### src/rtl/dft_pkg.sv
// Shared definitions for the 8-point DFT/IDFT datapath: sizes, FSM states,
// the complex sample type and the Q1.14 twiddle table.
package dft_pkg;

  localparam int N      = 8;
  localparam int LOG2N  = 3;
  localparam int Q_FRAC = 14;
  localparam int TW_W   = 16;

  typedef enum logic [1:0] {LOAD, MAC, EMIT} state_t;

  typedef struct packed {
    logic signed [TW_W-1:0] re;
    logic signed [TW_W-1:0] im;
  } complex_t;

  localparam logic signed [TW_W-1:0] TW_COS [N] = '{
    16'sd16384, 16'sd11585, 16'sd0, -16'sd11585,
    -16'sd16384, -16'sd11585, 16'sd0, 16'sd11585
  };

  // sin(2*pi*m/8) is cos shifted by a quarter turn, so one table serves both.
  function automatic complex_t twiddle(input logic [LOG2N-1:0] m);
    complex_t t;
    t.re = TW_COS[m];
    t.im = TW_COS[m + LOG2N'(6)];
    return t;
  endfunction

endpackage

### src/rtl/cmac_q14.sv
// Complex multiply-accumulate against a Q1.14 twiddle, with the rounded and
// saturated scaled output of the accumulator.
module cmac_q14
  import dft_pkg::*;
#(
  parameter int W_IN  = 16,
  parameter int W_TW  = 16,
  parameter int W_ACC = 40,
  parameter int W_OUT = 16,
  parameter int SHIFT = LOG2N + Q_FRAC
) (
  input  logic                    clk,
  input  logic                    rst_n,
  input  logic                    clr,
  input  logic                    en,
  input  logic signed [W_IN-1:0]  x_re,
  input  logic signed [W_IN-1:0]  x_im,
  input  logic signed [W_TW-1:0]  tw_re,
  input  logic signed [W_TW-1:0]  tw_im,
  output logic signed [W_OUT-1:0] y_re,
  output logic signed [W_OUT-1:0] y_im
);

  localparam logic signed [W_ACC-1:0] RND  = W_ACC'(1) <<< (SHIFT - 1);
  localparam logic signed [W_ACC-1:0] OMAX = (W_ACC'(1) <<< (W_OUT - 1)) - W_ACC'(1);
  localparam logic signed [W_ACC-1:0] OMIN = ~OMAX;

  logic signed [W_IN+W_TW-1:0] p_rc, p_is, p_rs, p_ic;
  logic signed [W_ACC-1:0]     acc_re, acc_im;

  assign p_rc = x_re * tw_re;
  assign p_is = x_im * tw_im;
  assign p_rs = x_re * tw_im;
  assign p_ic = x_im * tw_re;

  always_ff @(posedge clk or negedge rst_n) begin
    if (!rst_n) begin
      acc_re <= '0;
      acc_im <= '0;
    end else if (clr) begin
      acc_re <= '0;
      acc_im <= '0;
    end else if (en) begin
      acc_re <= acc_re + W_ACC'(p_rc) - W_ACC'(p_is);
      acc_im <= acc_im + W_ACC'(p_rs) + W_ACC'(p_ic);
    end
  end

  // Drops the Q1.14 fraction and the 1/8 scale together, rounding half up.
  function automatic logic signed [W_OUT-1:0] round_sat(input logic signed [W_ACC-1:0] acc);
    logic signed [W_ACC-1:0] r;
    r = (acc + RND) >>> SHIFT;
    if (r > OMAX) return OMAX[W_OUT-1:0];
    if (r < OMIN) return OMIN[W_OUT-1:0];
    return r[W_OUT-1:0];
  endfunction

  assign y_re = round_sat(acc_re);
  assign y_im = round_sat(acc_im);

endmodule

### src/rtl/idft8_seq.sv
// Sequential 8-point inverse DFT: buffers one frame of bins, then computes each
// output sample with eight MAC cycles and streams it out with backpressure.
module idft8_seq
  import dft_pkg::*;
#(
  parameter int W_IN  = 16,
  parameter int W_OUT = 16,
  parameter int W_TW  = 16,
  parameter int W_ACC = 40
) (
  input  logic                    clk,
  input  logic                    rst_n,
  input  logic                    in_valid,
  output logic                    in_ready,
  input  logic signed [W_IN-1:0]  in_re,
  input  logic signed [W_IN-1:0]  in_im,
  output logic                    out_valid,
  input  logic                    out_ready,
  output logic signed [W_OUT-1:0] out_re,
  output logic signed [W_OUT-1:0] out_im,
  output logic                    out_last,
  output logic                    busy
);

  localparam logic [LOG2N-1:0] LAST = LOG2N'(N - 1);

  state_t                 state;
  logic [LOG2N-1:0]       k, n, m;
  logic signed [W_IN-1:0] bin_re [N];
  logic signed [W_IN-1:0] bin_im [N];
  complex_t               tw;
  logic                   in_fire, out_fire, mac_clr, mac_en;
  logic signed [W_OUT-1:0] y_re, y_im;

  assign in_fire  = (state == LOAD) && in_valid && in_ready;
  assign out_fire = out_valid && out_ready;
  assign m        = k * n;
  assign tw       = twiddle(m);
  assign mac_en   = (state == MAC);
  // Accumulators sit at zero while loading and once the sample has been latched.
  assign mac_clr  = (state == LOAD) || ((state == EMIT) && out_valid);

  // NOTE: the bin buffer carries no reset; every entry is rewritten before it is read.
  always_ff @(posedge clk) begin
    if (in_fire) begin
      bin_re[k] <= in_re;
      bin_im[k] <= in_im;
    end
  end

  cmac_q14 #(
    .W_IN  (W_IN),
    .W_TW  (W_TW),
    .W_ACC (W_ACC),
    .W_OUT (W_OUT)
  ) u_cmac (
    .clk   (clk),
    .rst_n (rst_n),
    .clr   (mac_clr),
    .en    (mac_en),
    .x_re  (bin_re[k]),
    .x_im  (bin_im[k]),
    .tw_re (tw.re),
    .tw_im (tw.im),
    .y_re  (y_re),
    .y_im  (y_im)
  );

  // NOTE: all FSM state and outputs use non-blocking assignments so every
  // register samples the pre-edge values.
  always_ff @(posedge clk or negedge rst_n) begin
    if (!rst_n) begin
      state     <= LOAD;
      k         <= '0;
      n         <= '0;
      in_ready  <= 1'b0;
      out_valid <= 1'b0;
      out_re    <= '0;
      out_im    <= '0;
      out_last  <= 1'b0;
      busy      <= 1'b0;
    end else begin
      case (state)
        LOAD: begin
          in_ready <= 1'b1;
          if (in_fire) begin
            k <= k + 1'b1;
            if (k == LAST) begin
              state    <= MAC;
              in_ready <= 1'b0;
              busy     <= 1'b1;
              k        <= '0;
              n        <= '0;
            end
          end
        end
        MAC: begin
          k <= k + 1'b1;
          if (k == LAST) state <= EMIT;
        end
        EMIT: begin
          if (!out_valid) begin
            out_valid <= 1'b1;
            out_re    <= y_re;
            out_im    <= y_im;
            out_last  <= (n == LAST);
          end else if (out_fire) begin
            out_valid <= 1'b0;
            out_last  <= 1'b0;
            if (n == LAST) begin
              state    <= LOAD;
              in_ready <= 1'b1;
              busy     <= 1'b0;
            end else begin
              n     <= n + 1'b1;
              state <= MAC;
            end
          end
        end
        default: state <= LOAD;
      endcase
    end
  end

endmodule
### config.mk
export PLATFORM = asap7
export DESIGN_NAME = idft8_seq
export DESIGN_NICKNAME = d
export VERILOG_FILES = /design/src/rtl/dft_pkg.sv /design/src/rtl/cmac_q14.sv /design/src/rtl/idft8_seq.sv
export SDC_FILE = /design/constraint.sdc
export NUM_CORES = 2
export LEC_CHECK = 0
export BUFFER_PORTS_ARGS = -buffer_cell BUFx4_ASAP7_75t_R
export CORE_ASPECT_RATIO = 0.7
export CORE_UTILIZATION = 38
export CORNER = WC
export CTS_CLUSTER_SIZE = 20
export DETAILED_ROUTE_END_ITERATION = 10
export PLACE_DENSITY = 0.51
export SETUP_SLACK_MARGIN = 20.0
export SLEW_MARGIN = 10
export SYNTH_ARGS = -nofsm -noshare
export SYNTH_HDL_FRONTEND = slang
export SYNTH_HIERARCHICAL = 1
export SYNTH_MINIMUM_KEEP_SIZE = 0
export SYNTH_SLANG_ARGS = --single-unit
### constraint.sdc
# times in ps, capacitances in fF
create_clock -name clk -period 2920 [get_ports clk]
set_input_delay 146 -clock clk [delete_from_list [all_inputs] [get_ports clk]]
set_output_delay 146 -clock clk [all_outputs]
set_load 1 [all_outputs]
== Word-level counts from Yosys, hierarchy flattened ==
Memories as Yosys holds them, arrays and structs flattened.
Index checks and enable logic that the tools add are counted.
Operators by class
  add/sub/neg operators: 9
  multipliers: 5
  magnitude comparators: 6
  equality and inequality tests: 12
  multiplexer cells: 56
  bitwise logic cells: 3
  reduce and logical (&&, ||, !) cells: 16
Operators with widths (count)
  two-way mux 16 bit: 12
  two-way mux 40 bit: 4
  multiplier 16 x 16 -> 32 bit: 4
  adder 40 x 32 -> 40 bit: 3
  adder 40 x 18 -> 40 bit (second input constant): 2
  > comparator 23 x 16 -> 1 bit (second input constant): 2
  < comparator 23 x 16 -> 1 bit (second input constant): 2
  subtractor 40 x 32 -> 40 bit: 1
  two-way mux 1 bit: 23
  two-way mux 3 bit: 7
  case mux 3 bit (2 select lines): 2
  AND reduction 6 bit: 2
  two-way mux 2 bit: 5
  greater-or-equal comparator 4 bit (second input constant): 2
  != test 2 x 1 -> 1 bit (second input constant): 4
  != test 2 bit (second input constant): 4
  NOT 3 -> 4 bit: 2
  adder 3 x 1 -> 3 bit (second input constant): 2
  equality test 3 bit (second input constant): 2
  case mux 2 bit (3 select lines): 1
  AND reduction 2 bit: 3
  nonzero test 2 bit: 3
  AND reduction 5 bit: 1
  logical AND 1 bit: 4
  9 further kinds: 10
Storage, ports and cells
  flip-flop bits (word level): 124
  memory bits (writable): 256
  memory bits (read-only): 256
  bits of input ports: 36
  output and inout port bits: 36
  logic and storage cells: 122
  memories kept: 4
Memory list
  (no name shown): depth 8, width 16, rd ports 1, clocked after memory_dff 0, wr ports 0, line dft_pkg.sv:26  | t.im = TW_COS[m + LOG2N'(6)];
  (no name shown): depth 8, width 16, rd ports 1, clocked after memory_dff 0, wr ports 0, line dft_pkg.sv:25  | t.re = TW_COS[m];
  bin_im: depth 8, width 16, rd ports 1, clocked after memory_dff 0, wr ports 1, line idft8_seq.sv:30  | logic signed [W_IN-1:0] bin_im [N];
  bin_re: depth 8, width 16, rd ports 1, clocked after memory_dff 0, wr ports 1, line idft8_seq.sv:29  | logic signed [W_IN-1:0] bin_re [N];

== Longest topological paths before layout ==
  depth in word-level cells: 11
  mapped depth: 44
  depth with buffers taken out: 33

== Hierarchy ==
The synthesis kept the hierarchy.
By module, submodules not included
  cmac_q14: instances 1, cells an instance 6471, area each 699.986 µm², sequential area each 30.326 µm²
  idft8_seq: instances 1, cells an instance 1659, area each 208.946 µm², sequential area each 91.329 µm²

== Least setup slack after synthesis ==
Ideal clock, no wire load.
  path kind: register -> register
  start point: reg k[1]
  end point: reg u_cmac.acc_im[38]
  library setup time: 39.8 ps
  arrival: 2253.2 ps
  data required time: 2880.2 ps
  slack: 627.0 ps
  cell stages (with the launch flop): 45
  buffers on the path: 11
  clock period less this slack: 2293.0 ps
  path through: DFFASRHQNx1 -> BUFx6f -> BUFx6f -> BUFx6f -> NAND2x1 -> OA211x2 -> OR3x1 -> OA21x2 -> BUFx2 -> BUFx2 -> BUFx2 -> BUFx2 -> BUFx2 -> BUFx2 -> NAND2x1 -> FAx1 -> INVx1 -> MAJx2 -> [9 not listed] -> FAx1 -> INVx1 -> FAx1 -> INVx1 -> FAx1 -> INVx1 -> FAx1 -> OR2x2 -> MAJx2 -> OA21x2 -> MAJx2 -> MAJx2 -> MAJx2 -> MAJx2 -> OA21x2 -> XNOR2x2 -> OR3x1 -> OAI21x1
Between the ends
  word-level cells in the longest chain between the ends: 11
  elaborated cells on any way between the ends: 18
  classes of those cells: add/sub (3); mul (3); mux (6); bitwise (2); memory (4)
RTL lines
  start: declaration: line idft8_seq.sv:28  | logic [LOG2N-1:0] k, n, m;
  start signal: assignment: line idft8_seq.sv:87  | k <= k + 1'b1;
  start signal: assignment: line idft8_seq.sv:98  | k <= k + 1'b1;
  multiplier 3 x 3 -> 3 bit: line idft8_seq.sv:37  | assign m = k * n;
  adder 3 bit: line dft_pkg.sv:26
  NOT 3 -> 4 bit (implied by the code): line dft_pkg.sv:26
  memory read (8 x 16 bit)
  two-way mux 16 bit (implied by the code) (2 in a row): line dft_pkg.sv:26
  multiplier 16 x 16 -> 32 bit: line cmac_q14.sv:33  | assign p_rs = x_re * tw_im;
  adder 40 x 32 -> 40 bit: line cmac_q14.sv:45  | acc_im <= acc_im + W_ACC'(p_rs) + W_ACC'(p_ic);
  adder 40 x 32 -> 40 bit (*): line cmac_q14.sv:45
  two-way mux 40 bit (*): line cmac_q14.sv:43  | end else if (en) begin
  two-way mux 40 bit (*): line cmac_q14.sv:40  | end else if (clr) begin
  end signal: assignment: line cmac_q14.sv:45
  end: declaration: line cmac_q14.sv:29  | logic signed [W_ACC-1:0] acc_re, acc_im;
Every way passes the cells marked *; elsewhere a longest branch is shown, timed or not. The select of a mux whose other input is x is not followed.
A chain may end at the register's enable or synchronous reset.

== Worst setup path in the final report ==
Same ends and word-level chain as after synthesis.

==> impl_metrics.yaml <==
status:
  status: "complete, no violations"
global_route:
  grt_pass1_vias: 57300
  track_usage_pct: 10.5
  grt_max_degree: 97
  grt_overflow_total: 0
  grt_pass1_wl_mm: 34.3
routing:
  drtIter0Drc: 1278
  drc: 0
  num_vias: 60800
  routedWlPerCell_um: 2.69
  wirelength_mm: 22.6
  drt_pre_antenna_iters: 4
  route.m3.wl_mm: 10.3
  wl_m2_mm: 9.62
  route.m4.wl_mm: 2.46
  antenna_left: 0
  via_per_inst: 7.23
floorplanning:
  die_area_um2: 2590
  start_util_pct: 38.2
  rows: 151
  die_height_um: 42.9
  die_w_um: 60.5
  coreArea_um2: 2380
  io_pins: 72
synth:
  syn-cell-area_um2: 909
  synthCells: 8130
  synth_comb_area_leader: "adder cells"
  synth_xor_area_share_pct: 10.9
  synth_simple_gate_area_share_pct: 20.5
  yosysSeqAreaShare_pct: 13.4
  synth.distinct_cells: 46
  yosys.area_share.adder_pct: 28.5
  ys_ff_latch: 380
  ys.warnings.count: 33
  avgSynthCellArea_um2: 0.112
  synthArstFlopShare_pct: 32.6
  synth-main-ff-cell: "DFFHQNx1"
  synth-compound-area-share_pct: 11.6
final_layout:
  final_cell_mix: "2,190 x INVx1, 1,198 x FAx1, 810 x AND2x2"
  num_antenna_cells: 0
  instances_no_fill: 8416
  fin_nets: 9184
  final_common_cell: "INVx1"
  syn_to_final_growth_pct: 0.924
  drive_gt1_share_pct: 28.1
clock_network:
  cts.sinks: 380
  cts_tree: "built"
  cts_setup_buffers: 0
  insertion_delay_ps: 135
  clockRootBuffer: "BUFx16f"
  cts_max_path_buffers: 3
  clk_pin_slew_worst_paths_ps: 25
  htree_levels: 1
  cts_made_buffers: 24
sta:
  timing_hold_violations_final: 0
  timing.hold.ws_ps: 40.1
  worst_slack_ps: 623
  rsz0062_at_grt: "false"
  fmax_mhz: 435
  fin_tns_setup_ps: 0
  fin_worst_skew_ps: 20.4
  drv_slew: 0
  relSlewSlack_pct: 11.0
  finalCritPeriodShare_pct: 78.7
  tightest_slew_ps: 285
  period_minus_slack_ps: 2297
  setup_viol: 0
placed_design:
  place_inst: 8371
  gp_congestion: 0.595
  io_buffers: 71
  pre_cts_ws_ps: 626
  dp_hpwl_mm: 17.7
critical_path:
  crit_arrival_ps: 2391
  path_max_fanout: 74
  cp.required_ps: 3014
  slowest_delay_ps: 169
  crit_path_end_kind: "register"
  crit_slowest_cell: "FAx1"
  start_kind: "register"
  critical_path_class: "reg2reg"
  crit_top_cell: "FAx1"
hold_path:
  hold_path_class: "in2async"
flow_run:
  maxCapViolCount: 0
-- metrics by stage --
stage	cell area, um^2	util (%)
floorplan	914	-
global placement	904	37.9
detailed placement	904	37.9
CTS	916	38.5
global route	917	38.5
finish	917	38.5
-- synthesized netlist by cell type, types with 13 or more instances --
cell         number  area (um^2)
BUFx3            23         2.01
OAI21x1          69         8.05
OA211x2         131         15.3
XNOR2x2         334         53.6
DFFHQNx1        256         74.6
XOR2x2          282         45.2
OR2x2            89         7.79
OR3x1           154         13.5
INVx1          2193         95.9
OAI22x1          61         8.89
MAJx2           110         14.4
AO21x1          428         37.4
AOI21x1          35         4.08
AND4x1           22         2.25
NAND2x1         587         51.4
FAx1           1198          245
OA21x2          200         20.4
AO32x1           16         1.87
DFFASRHQNx1     124         47.0
BUFx2           450         32.8
BUFx6f           39         5.69
AND2x2          810         70.9
AND3x1          129         11.3
OA22x2           13         1.90
NOR2x1          274         24.0
-- kinds of logic (layout without fill, tap and decap cells) --
group | after synthesis | in the layout
compound gates | 1004 | 1004
xor+xnor | 616 | 616
fa+ha+maj | 1308 | 1308
buf+inv | 2712 | 2421
flops | 380 | 380
other cells | 2 | 124
simple gates | 2108 | 2108
-- path summary, 6_finish.rpt --
path                                      to  depth (start not counted)     start  slack, ps
min in group clk                bin_re[0][3]                          2  in_re[3]         67
hold / removal              u_cmac/acc_re[5]                          2     rst_n         40
hold reg to reg                     out_last                          1  out_last         88
max in group asynchronous          out_im[0]                          4     rst_n       2566
setup reg to reg           u_cmac/acc_im[38]                         34      k[1]        623
setup / recovery           u_cmac/acc_im[38]                         34      k[1]        623
-- sequential cells by signal, indices dropped and copies added, names as in the netlist --
name and count:
bin_im 128, bin_re 128, busy 1, in_ready 1, k 3, n 3, out_im 16, out_last 1
out_re 16, out_valid 1, state 2, u_cmac/acc_im 40, u_cmac/acc_re 40
-- layer usage --
layer  part of all wire (%)  GRT usage [%]
M2                       43           28.1
M3                       45           19.4
M4                       11           3.29
M5                      1.2          0.760
M6                        0              0
M7                        0              0
-- timing repair --
item,CTS,global route
hold buffers,1,0
resized for setup,0,0
endpoints found under the setup margin,0,0
hold endpoints to repair,11,0
-- area by class of cell --
type | instances | area (um^2)
Fill cell | 12100 | 1460
Multi-Input combinational cell | 5036 | 650
Sequential cell | 380 | 122
Inverter | 2194 | 96.1
Timing Repair Buffer | 190 | 18.4
Tap cell | 455 | 13.3
Clock buffer | 31 | 11.4
Tie cell | 124 | 5.42
Clock inverter | 6 | 1.05
-- critical path: cells and delay by family, from the launching register on --
| kind | cells | cell delay [ps] |
|---|---|---|
| AO/OA/AOI/OAI | 10 | 485 |
| XOR/XNOR | 1 | 52 |
| adder cells (fa/ha/maj) | 7 | 623 |
| buffers and inverters | 10 | 599 |
| flip-flops | 1 | 97 |
| AND/OR/NAND/NOR | 6 | 333 |
Power is not shown: default switching activity piles up to over one toggle a cycle in this logic, so the estimate is an artifact.
